**src/rtl/pipe_hazard_ctrl_if.sv**
```systemverilog
`default_nettype none
// ============================================================================
// Module  : pipe_hazard_ctrl_if
// Brief   : Pipeline status inputs and latch-control outputs of the hazard
//           controller. stall_cycles exists only when PIPE_PERF_EN is defined.
// Rev     : 1.0  initial release
// ============================================================================
interface pipe_hazard_ctrl_if;
    logic        ihit;
    logic        dhit;
    logic        mem_req;
    logic        br_taken;
    logic        idex_memRead;
    logic [4:0]  idex_rd;
    logic [4:0]  ifid_rs1;
    logic [4:0]  ifid_rs2;
    logic        halt_wb;

    logic        pc_en;
    logic        ifid_en;
    logic        ifid_flush;
    logic        idex_en;
    logic        idex_flush;
    logic        exmem_en;
    logic        exmem_flush;
    logic        memwb_en;
    logic        memwb_flush;
    logic        halted;
`ifdef PIPE_PERF_EN
    logic [31:0] stall_cycles;
`endif

    // master: the pipeline datapath; slave: the hazard controller
    modport master (
        output ihit, dhit, mem_req, br_taken, idex_memRead, idex_rd,
               ifid_rs1, ifid_rs2, halt_wb,
        input  pc_en, ifid_en, ifid_flush, idex_en, idex_flush,
               exmem_en, exmem_flush, memwb_en, memwb_flush, halted
`ifdef PIPE_PERF_EN
        , input stall_cycles
`endif
    );

    modport slave (
        input  ihit, dhit, mem_req, br_taken, idex_memRead, idex_rd,
               ifid_rs1, ifid_rs2, halt_wb,
        output pc_en, ifid_en, ifid_flush, idex_en, idex_flush,
               exmem_en, exmem_flush, memwb_en, memwb_flush, halted
`ifdef PIPE_PERF_EN
        , output stall_cycles
`endif
    );
endinterface
`default_nettype wire

```
**src/rtl/pipe_hazard_ctrl.sv**
```systemverilog
`default_nettype none
// ============================================================================
// Module  : pipe_hazard_ctrl
// Brief   : Five-stage pipeline hazard/stall controller (RUN/DWAIT/HALTED).
//           Optional stall counter enabled by macro PIPE_PERF_EN.
// Rev     : 1.0  initial release
// ============================================================================
module pipe_hazard_ctrl (
    input  wire logic          CLK,
    input  wire logic          RST,
    pipe_hazard_ctrl_if.slave  hz
);

    typedef enum logic [1:0] {
        RUN    = 2'd0,
        DWAIT  = 2'd1,
        HALTED = 2'd2
    } state_t;

    state_t r_state;
    state_t w_state_nxt;
    logic   r_halted;

    logic   w_pc_en;
    logic   w_ifid_en,  w_ifid_flush;
    logic   w_idex_en,  w_idex_flush;
    logic   w_exmem_en, w_exmem_flush;
    logic   w_memwb_en, w_memwb_flush;

    logic   w_load_use;
    logic   w_dmiss;

    // x0 is hard-wired zero, so a load targeting it never creates a hazard
    assign w_load_use = hz.idex_memRead && (hz.idex_rd != 5'd0) &&
                        ((hz.idex_rd == hz.ifid_rs1) || (hz.idex_rd == hz.ifid_rs2));
    assign w_dmiss    = hz.mem_req && !hz.dhit;

    always_comb begin
        w_state_nxt   = r_state;
        w_pc_en       = 1'b0;
        w_ifid_en     = 1'b0;
        w_ifid_flush  = 1'b0;
        w_idex_en     = 1'b0;
        w_idex_flush  = 1'b0;
        w_exmem_en    = 1'b0;
        w_exmem_flush = 1'b0;
        w_memwb_en    = 1'b0;
        w_memwb_flush = 1'b0;

        if (RST) begin
            w_state_nxt   = RUN;
            w_ifid_flush  = 1'b1;
            w_idex_flush  = 1'b1;
            w_exmem_flush = 1'b1;
            w_memwb_flush = 1'b1;
        end else begin
            case (r_state)
                RUN: begin
                    if (hz.halt_wb) begin
                        w_state_nxt = HALTED;
                    end else if (w_dmiss) begin
                        w_memwb_flush = 1'b1;
                        w_state_nxt   = DWAIT;
                    end else if (hz.br_taken) begin
                        // wrong-path IF and ID instructions are squashed
                        w_pc_en      = 1'b1;
                        w_ifid_flush = 1'b1;
                        w_idex_flush = 1'b1;
                        w_exmem_en   = 1'b1;
                        w_memwb_en   = 1'b1;
                    end else if (w_load_use) begin
                        w_idex_flush = 1'b1;
                        w_exmem_en   = 1'b1;
                        w_memwb_en   = 1'b1;
                    end else if (!hz.ihit) begin
                        w_ifid_flush = 1'b1;
                        w_idex_en    = 1'b1;
                        w_exmem_en   = 1'b1;
                        w_memwb_en   = 1'b1;
                    end else begin
                        w_pc_en    = 1'b1;
                        w_ifid_en  = 1'b1;
                        w_idex_en  = 1'b1;
                        w_exmem_en = 1'b1;
                        w_memwb_en = 1'b1;
                    end
                end
                DWAIT: begin
                    // br_taken is ignored here: EX is frozen and re-presents it
                    if (hz.halt_wb) begin
                        w_state_nxt = HALTED;
                    end else if (!hz.dhit) begin
                        w_memwb_flush = 1'b1;
                    end else begin
                        w_pc_en     = 1'b1;
                        w_ifid_en   = 1'b1;
                        w_idex_en   = 1'b1;
                        w_exmem_en  = 1'b1;
                        w_memwb_en  = 1'b1;
                        w_state_nxt = RUN;
                    end
                end
                HALTED: begin
                    w_state_nxt = HALTED;
                end
                default: begin
                    w_state_nxt = RUN;
                end
            endcase
        end
    end

    always_ff @(posedge CLK) begin
        if (RST) begin
            r_state  <= RUN;
            r_halted <= 1'b0;
        end else begin
            r_state  <= w_state_nxt;
            r_halted <= (w_state_nxt == HALTED);
        end
    end

`ifdef PIPE_PERF_EN
    logic [31:0] r_stall_cnt;

    // saturating count of cycles in which the PC did not advance
    always_ff @(posedge CLK) begin
        if (RST) begin
            r_stall_cnt <= 32'd0;
        end else if ((r_state != HALTED) && !w_pc_en && (r_stall_cnt != 32'hFFFF_FFFF)) begin
            r_stall_cnt <= r_stall_cnt + 32'd1;
        end
    end

    assign hz.stall_cycles = r_stall_cnt;
`endif

    assign hz.pc_en       = w_pc_en;
    assign hz.ifid_en     = w_ifid_en;
    assign hz.ifid_flush  = w_ifid_flush;
    assign hz.idex_en     = w_idex_en;
    assign hz.idex_flush  = w_idex_flush;
    assign hz.exmem_en    = w_exmem_en;
    assign hz.exmem_flush = w_exmem_flush;
    assign hz.memwb_en    = w_memwb_en;
    assign hz.memwb_flush = w_memwb_flush;
    assign hz.halted      = r_halted;

    a_ifid_excl:  assert property (@(posedge CLK) !(w_ifid_en  && w_ifid_flush));
    a_idex_excl:  assert property (@(posedge CLK) !(w_idex_en  && w_idex_flush));
    a_exmem_excl: assert property (@(posedge CLK) !(w_exmem_en && w_exmem_flush));
    a_memwb_excl: assert property (@(posedge CLK) !(w_memwb_en && w_memwb_flush));

endmodule
`default_nettype wire

```
**src/flat_wrapper.sv**
```systemverilog
// flat-port wrapper written by rule: the top's interface ports become plain ports
module pipe_hazard_ctrl_flat 
  (CLK, RST, hz_ihit, hz_dhit, hz_mem_req, hz_br_taken, hz_idex_memRead, hz_idex_rd, hz_ifid_rs1, hz_ifid_rs2, hz_halt_wb, hz_pc_en, hz_ifid_en, hz_ifid_flush, hz_idex_en, hz_idex_flush, hz_exmem_en, hz_exmem_flush, hz_memwb_en, hz_memwb_flush, hz_halted);
  pipe_hazard_ctrl_if hz_i ();
  input  wire logic CLK;
  input  wire logic RST;
  input wire logic [$bits(hz_i.ihit)-1:0] hz_ihit;
  input wire logic [$bits(hz_i.dhit)-1:0] hz_dhit;
  input wire logic [$bits(hz_i.mem_req)-1:0] hz_mem_req;
  input wire logic [$bits(hz_i.br_taken)-1:0] hz_br_taken;
  input wire logic [$bits(hz_i.idex_memRead)-1:0] hz_idex_memRead;
  input wire logic [$bits(hz_i.idex_rd)-1:0] hz_idex_rd;
  input wire logic [$bits(hz_i.ifid_rs1)-1:0] hz_ifid_rs1;
  input wire logic [$bits(hz_i.ifid_rs2)-1:0] hz_ifid_rs2;
  input wire logic [$bits(hz_i.halt_wb)-1:0] hz_halt_wb;
  output wire logic [$bits(hz_i.pc_en)-1:0] hz_pc_en;
  output wire logic [$bits(hz_i.ifid_en)-1:0] hz_ifid_en;
  output wire logic [$bits(hz_i.ifid_flush)-1:0] hz_ifid_flush;
  output wire logic [$bits(hz_i.idex_en)-1:0] hz_idex_en;
  output wire logic [$bits(hz_i.idex_flush)-1:0] hz_idex_flush;
  output wire logic [$bits(hz_i.exmem_en)-1:0] hz_exmem_en;
  output wire logic [$bits(hz_i.exmem_flush)-1:0] hz_exmem_flush;
  output wire logic [$bits(hz_i.memwb_en)-1:0] hz_memwb_en;
  output wire logic [$bits(hz_i.memwb_flush)-1:0] hz_memwb_flush;
  output wire logic [$bits(hz_i.halted)-1:0] hz_halted;
  assign hz_i.ihit = hz_ihit;
  assign hz_i.dhit = hz_dhit;
  assign hz_i.mem_req = hz_mem_req;
  assign hz_i.br_taken = hz_br_taken;
  assign hz_i.idex_memRead = hz_idex_memRead;
  assign hz_i.idex_rd = hz_idex_rd;
  assign hz_i.ifid_rs1 = hz_ifid_rs1;
  assign hz_i.ifid_rs2 = hz_ifid_rs2;
  assign hz_i.halt_wb = hz_halt_wb;
  assign hz_pc_en = hz_i.pc_en;
  assign hz_ifid_en = hz_i.ifid_en;
  assign hz_ifid_flush = hz_i.ifid_flush;
  assign hz_idex_en = hz_i.idex_en;
  assign hz_idex_flush = hz_i.idex_flush;
  assign hz_exmem_en = hz_i.exmem_en;
  assign hz_exmem_flush = hz_i.exmem_flush;
  assign hz_memwb_en = hz_i.memwb_en;
  assign hz_memwb_flush = hz_i.memwb_flush;
  assign hz_halted = hz_i.halted;
  pipe_hazard_ctrl u_core (.CLK(CLK), .RST(RST), .hz(hz_i));
endmodule
```
**config.mk**
```make
export PLATFORM = asap7
export DESIGN_NAME = pipe_hazard_ctrl_flat
export DESIGN_NICKNAME = d
export VERILOG_FILES = /design/src/rtl/pipe_hazard_ctrl_if.sv /design/src/rtl/pipe_hazard_ctrl.sv /design/src/flat_wrapper.sv
export SDC_FILE = /design/constraint.sdc
export NUM_CORES = 1
export LEC_CHECK = 0
export CAP_MARGIN = 20
export CORE_UTILIZATION = 35
export CORNER = TC
export CTS_CLUSTER_SIZE = 30
export DETAILED_ROUTE_END_ITERATION = 12
export DONT_BUFFER_PORTS = 1
export MAX_ROUTING_LAYER = M5
export SLEW_MARGIN = 0
export SYNTH_ARGS = -nofsm -noshare
export SYNTH_HDL_FRONTEND = slang
export SYNTH_SLANG_ARGS = --single-unit
```
**constraint.sdc**
```tcl
# times in ps, capacitances in fF
create_clock -name CLK -period 260 [get_ports CLK]
set_input_delay 13 -clock CLK [delete_from_list [all_inputs] [get_ports CLK]]
set_output_delay 13 -clock CLK [all_outputs]
set_load 0.5 [all_outputs]
```
==> results.sh, run 1 <==
export IMPL_netlist_area_um2=5.75
export IMPL_setup_tns_final_ps=0
export IMPL_routabilityCongestion=0.514
export IMPL_relSlewSlack=0.815
export IMPL_cts_resized_gates=0
export IMPL_core_area_um2=15.1
export IMPL_viasPerCell=5.52
export IMPL_grt_pass1_vias=481
export IMPL_drt_initial_drc_count=7
export IMPL_ys_seq_area_frac=0.102
export IMPL_syn_num_nets=74
export IMPL_cts_setup_buffers=0
export IMPL_total_power_mw=0.0439
export IMPL_rr_worst_depth=4
export IMPL_cp_start_kind="register"
export IMPL_outcome="complete, no violations"
export IMPL_cts_made_buffers=3
export IMPL_synth_cells=51
export IMPL_slew_viol_final=0
export IMPL_die_y_um=6.05
export IMPL_worstPathRequired_ps=247
export IMPL_endpoint_kind="output pin"
export IMPL_clk_pin_slew_ps=7
export IMPL_dpl_instance_area_um2=6.42
export IMPL_clock_latency_ps=32
export IMPL_skew_ps=1.03
export IMPL_routed_wl_m3_um=46
export IMPL_grt_pass1_wl_um=188
export IMPL_p_leak_nw=4.74
export IMPL_route_detailed_drc=0
export IMPL_hpwl_um=106
export IMPL_dieArea_um2=36.6
export IMPL_power_density_nw_per_um2=6540
export IMPL_stdcell_area_um2=6.71
export IMPL_min_path_type="input port to register"
export IMPL_ff2ff_setup_slack_ps=99
export IMPL_wl_m2_um=41
export IMPL_cp_max_fo=7
export IMPL_hold_viol=0
export IMPL_layout_area_overhead_vs_synth_pct=16.7
export IMPL_cts_root_buf="BUFx2"
export IMPL_nNetsFinal=78
export IMPL_post_route_period_util=0.886
export IMPL_rows=14
export IMPL_clock_fmax_mhz=4340
export IMPL_top_layer_used="M5"
export IMPL_synth_async_reset_ratio=0
export IMPL_drt_pass1_iter_count=3
export IMPL_finalSetupViolations=0
export IMPL_hold_end="u_core.r_state[0]"
export IMPL_hold_path_startpoint="hz_dhit"
export IMPL_hold_ws_ps=10.6
export IMPL_antenna_cells=0
export IMPL_place_port_buffers=0
export IMPL_cp_data_arrival_time_ps=217
export IMPL_cts_sinks=2
export IMPL_fp_dieW_um=6.05
export IMPL_routed_wirelength_um=119
export IMPL_grt_overflow=0
export IMPL_gr_usage_all_layers=0.0527
export IMPL_fin_crit_ps=230
export IMPL_grt_max_degree=10
export IMPL_cts_tree="built"
export IMPL_ys_warnings_count=1
export IMPL_num_io_pins=33
export IMPL_crit_type="register to output pin"
export IMPL_syn_avg_cell_area_um2=0.113
export IMPL_ant_nets=0
export IMPL_tightestPinTransition_ps=59.1
export IMPL_cap_violations=0
export IMPL_cts_max_path_buffers=2
export IMPL_ys_flop_type="DFFHQNx1"
export IMPL_synth_seq_cells=2
export IMPL_final_layout_size_suffix_gt1_frac=0.491
export IMPL_r2r_start="u_core.r_state[0]"
export IMPL_vias=447
export IMPL_start_util=0.380
export IMPL_ctsHoldBuffers=1
export IMPL_ys_types=20
export IMPL_rsz0062_at_grt="no"
export IMPL_min_path_cells=4
export IMPL_rr_endpoint="u_core.r_state[0]"
export IMPL_cts_max_level=1
export IMPL_irDropWorstVdd_mv=0.785
export IMPL_wl_per_cell_um=1.47
export IMPL_wl_m4_um=16
## cells in the mapped netlist, drive strengths merged, types with 2 or more instances
library cell / instances / area share
BUF: 2 / 0.025
AND4: 3 / 0.053
OR5: 3 / 0.063
AO21: 4 / 0.063
AND2: 5 / 0.076
DFFHQN: 2 / 0.10
AO221: 2 / 0.056
AOI21: 2 / 0.041
XOR2: 10 / 0.28
OA211: 2 / 0.041
INV: 9 / 0.069
## sequential cells by signal, summed over array words and instances, names as in the netlist
| name | cells |
|---|---|
| u_core.hz.halted | 1 |
| u_core.r_state | 1 |
## power breakdown
part | switching, mW | internal [mW]
Sequential | 0.000865 | 0.00989
Clock | 0.00475 | 0.0115
Combinational | 0.00559 | 0.0113
Total | 0.0112 | 0.0327
## cells in the final DEF (no fill, tap or decap), drive strengths merged
cell type and n:
XOR2 10, INV 9, AND2 5, BUF 4
AO21 4, AND4 3, OR5 3, OA211 2
AOI21 2, AO221 2, DFFHQN 2, NAND2 1
NOR2 1, AND3 1, OA21 1, AND5 1
AO32 1, NAND3 1
## through the flow
stage	std cells	setup WS (ps)	utilization
4_1_cts	81	30.4	0.444
5_1_grt	81	23.7	0.444
2_1_floorplan	51	64.6	-
6_report	81	29.7	0.444
3_5_place_dp	77	65.5	0.425
3_3_place_gp	77	66.8	0.425
## critical path, stage by stage (launching register included)
cell      delay [ps]
DFFHQNx1          65
OA211x2           56
AND2x2            27
AO221x2           36
## kinds of logic (layout without fill, tap and decap cells)
group | after synthesis | count (layout) | synth area share
DFF | 2 | 2 | 0.102
AOI/OAI and AO/OA | 12 | 12 | 0.239
buffers and inverters | 11 | 13 | 0.0939
xor gates and xnor gates | 10 | 10 | 0.279
and+or+nand+nor | 16 | 16 | 0.287
## final cells by class
cell class	count	area, µm²
fill	91	8.40
clock buffer	3	0.219
sequential	2	0.583
tap	28	0.816
inverter	9	0.394
multi-input combinational	38	4.62
timing repair buffer	1	0.0729
## worst max path at each step
stage | start | to | slack (ps) | cells past startpoint
5_1_grt | u_core.hz.halted | hz_ifid_flush | 24 | 3
2_1_floorplan | u_core.hz.halted | hz_memwb_en | 65 | 4
4_1_cts | u_core.hz.halted | hz_ifid_flush | 30 | 3
3_5_place_dp | u_core.hz.halted | hz_ifid_flush | 66 | 3
6_report | u_core.hz.halted | hz_ifid_flush | 30 | 3
3_3_place_gp | u_core.hz.halted | hz_ifid_flush | 67 | 3
## metal layers
| metal | up-vias | GRT usage |
|---|---|---|
| M1 | 186 | - |
| M7 | - | - |
| M6 | 0 | - |
| M3 | 38 | 0.0695 |
| M4 | 18 | 0.0322 |
| M2 | 205 | 0.0779 |
| M5 | 0 | 0.0221 |
Note: power is estimated with default switching activity, not from simulation.
==> inputs of run 2 (changes only) <==
--- a/config.mk
+++ b/config.mk
@@ -11,7 +11,6 @@
 export CTS_CLUSTER_SIZE = 30
 export DETAILED_ROUTE_END_ITERATION = 12
 export DONT_BUFFER_PORTS = 1
-export MAX_ROUTING_LAYER = M5
 export SLEW_MARGIN = 0
 export SYNTH_ARGS = -nofsm -noshare
 export SYNTH_HDL_FRONTEND = slang
==> run 2 against run 1 <==
Die area unchanged. Worst setup slack better by 0.63 ps. Routed wire length unchanged. Global-route usage down 1.2 points. Critical path type unchanged. Largest cell class unchanged.
==> results.sh, run 2 (synthesized netlist as in run 1, its figures left out) <==
export IMPL_drt_initial_drc_count=19
export IMPL_cts_resized_gates=0
export IMPL_critPathMaxStageDelay_ps=64
export IMPL_gr_usage_all_layers=0.0404
export IMPL_relSlewSlack=0.814
export IMPL_path_delay_family="compound AO/OA/AOI/OAI gates"
export IMPL_outcome="complete, no violations"
export IMPL_die_y_um=6.05
export IMPL_place_port_buffers=0
export IMPL_grt_pass1_vias=482
export IMPL_cts_sinks=2
export IMPL_nNetsFinal=78
export IMPL_cp_start_kind="register"
export IMPL_cts_tree="built"
export IMPL_pwr_share_clk=0.372
export IMPL_antenna_cells=0
export IMPL_tightestPinTransition_ps=59.4
export IMPL_fin_crit_ps=230
export IMPL_layout_area_overhead_vs_synth_pct=16.7
export IMPL_vias=453
export IMPL_cts_max_level=1
export IMPL_irDropWorstVdd_mv=0.771
export IMPL_switching_share=0.256
export IMPL_routed_wirelength_um=119
export IMPL_fp_dieW_um=6.05
export IMPL_start_util=0.380
export IMPL_num_io_pins=33
export IMPL_cp_max_fo=7
export IMPL_cts_max_path_buffers=2
export IMPL_worstPathRequired_ps=247
export IMPL_rsz0062_at_grt="no"
export IMPL_cts_root_buf="BUFx2"
export IMPL_final_cell_mix="XOR2x2 (10), INVx1 (9), AND2x2 (5), BUFx2 (4)"
export IMPL_drt_pass1_iter_count=3
export IMPL_final_common_cell="XOR2x2"
export IMPL_cp_data_arrival_time_ps=217
export IMPL_nFillCells=84
export IMPL_wl_per_cell_um=1.47
export IMPL_grt_max_degree=10
export IMPL_grt_pass1_wl_um=188
export IMPL_clk_pin_slew_ps=7
export IMPL_total_power_mw=0.0439
export IMPL_cts_made_buffers=3
export IMPL_rows=14
export IMPL_p_int_mw=0.0326
export IMPL_crit_type="register to output pin"
export IMPL_viasPerCell=5.59
export IMPL_crit_chain="OA211x2 -> AND2x2 -> AO221x2"
export IMPL_finalSetupViolations=0
export IMPL_hold_viol=0
export IMPL_setup_tns_final_ps=0
export IMPL_grt_overflow=0
export IMPL_post_route_period_util=0.883
export IMPL_route_detailed_drc=0
export IMPL_min_path_type="input port to register"
export IMPL_hpwl_um=105
export IMPL_dieArea_um2=36.6
export IMPL_slew_viol_final=0
export IMPL_cap_violations=0
export IMPL_endpoint_kind="output pin"
export IMPL_clock_fmax_mhz=4350
export IMPL_p_sw_mw=0.0113
export IMPL_clock_latency_ps=33
export IMPL_power_frac_seq=0.245
export IMPL_hold_ws_ps=9.49
export IMPL_cpMaxStageDelayCell="DFFHQNx1"
export IMPL_crit_buf_inv=0
export IMPL_power_density_nw_per_um2=6550
export IMPL_skew_ps=1.08
export IMPL_p_comb_frac=0.383
export IMPL_ant_nets=0
export IMPL_core_area_um2=15.1
export IMPL_routabilityCongestion=0.496
export IMPL_final_layout_size_suffix_gt1_frac=0.491
export IMPL_p_leak_nw=4.74
run 2: cell counts in the layout (fill, tap and decap cells not counted):
Identical to the previous run, type by type.
run 2: per-layer routing:
layer | global-route usage | wire length [µm] | share of wire | vias up
M7 | 0 | 0 | 0 | -
M6 | 0 | 0 | 0 | 0
M5 | 0.0294 | 17 | 0.14 | 0
M4 | 0.0442 | 22 | 0.18 | 21
M3 | 0.0649 | 44 | 0.37 | 38
M2 | 0.0663 | 35 | 0.29 | 208
M1 | - | - | - | 186
run 2: path summary, 6_finish.rpt:
path | start | endpoint | slack, ps | depth (start not counted)
setup / recovery | u_core.hz.halted | hz_ifid_flush | 30 | 3
hold / removal | hz_dhit | u_core.r_state[0] | 9 | 4
setup reg to reg | u_core.r_state[0] | u_core.r_state[0] | 100 | 4
hold reg to reg | u_core.r_state[0] | u_core.hz.halted | 97 | 2
run 2: layout make-up:
type	instances	area (µm²)	share of cell area
inverter	9	0.394	0.0587
tap	28	0.816	0.122
sequential	2	0.583	0.0870
multi-input combinational	38	4.62	0.689
clock buffer	3	0.219	0.0326
timing repair buffer	1	0.0729	0.0109
run 2: power by group through the flow:
stage / Combinational, mW / Clock, mW / Sequential, mW
floorplan: 0.0163 / 0 / 0.0108
global placement: 0.0167 / 0 / 0.0109
detailed placement: 0.0167 / 0 / 0.0109
CTS: 0.0170 / 0.0164 / 0.0107
global route: 0.0177 / 0.0172 / 0.0108
finish: 0.0168 / 0.0163 / 0.0107
run 2: tightest hold or removal path, stage by stage:
cell     delay [ps]
BUFx2            13
INVx1             8
NAND3x1          11
INVx1             7
run 2: timing repair:
action,4_1_cts,5_1_grt
hold buffers,1,0
setup endpoints to repair,0,0
endpoints found under the hold margin,1,0
setup buffers,0,0
run 2: stage by stage:
stage               instances  setup slack (ps)  cell area (µm²)  utilization
floorplan                  51              64.6             5.74            -
global placement           77              66.8             6.42        0.425
detailed placement         77              65.5             6.42        0.425
CTS                        81              30.6             6.71        0.444
global route               81              23.4             6.71        0.444
finish                     81              30.3             6.71        0.444
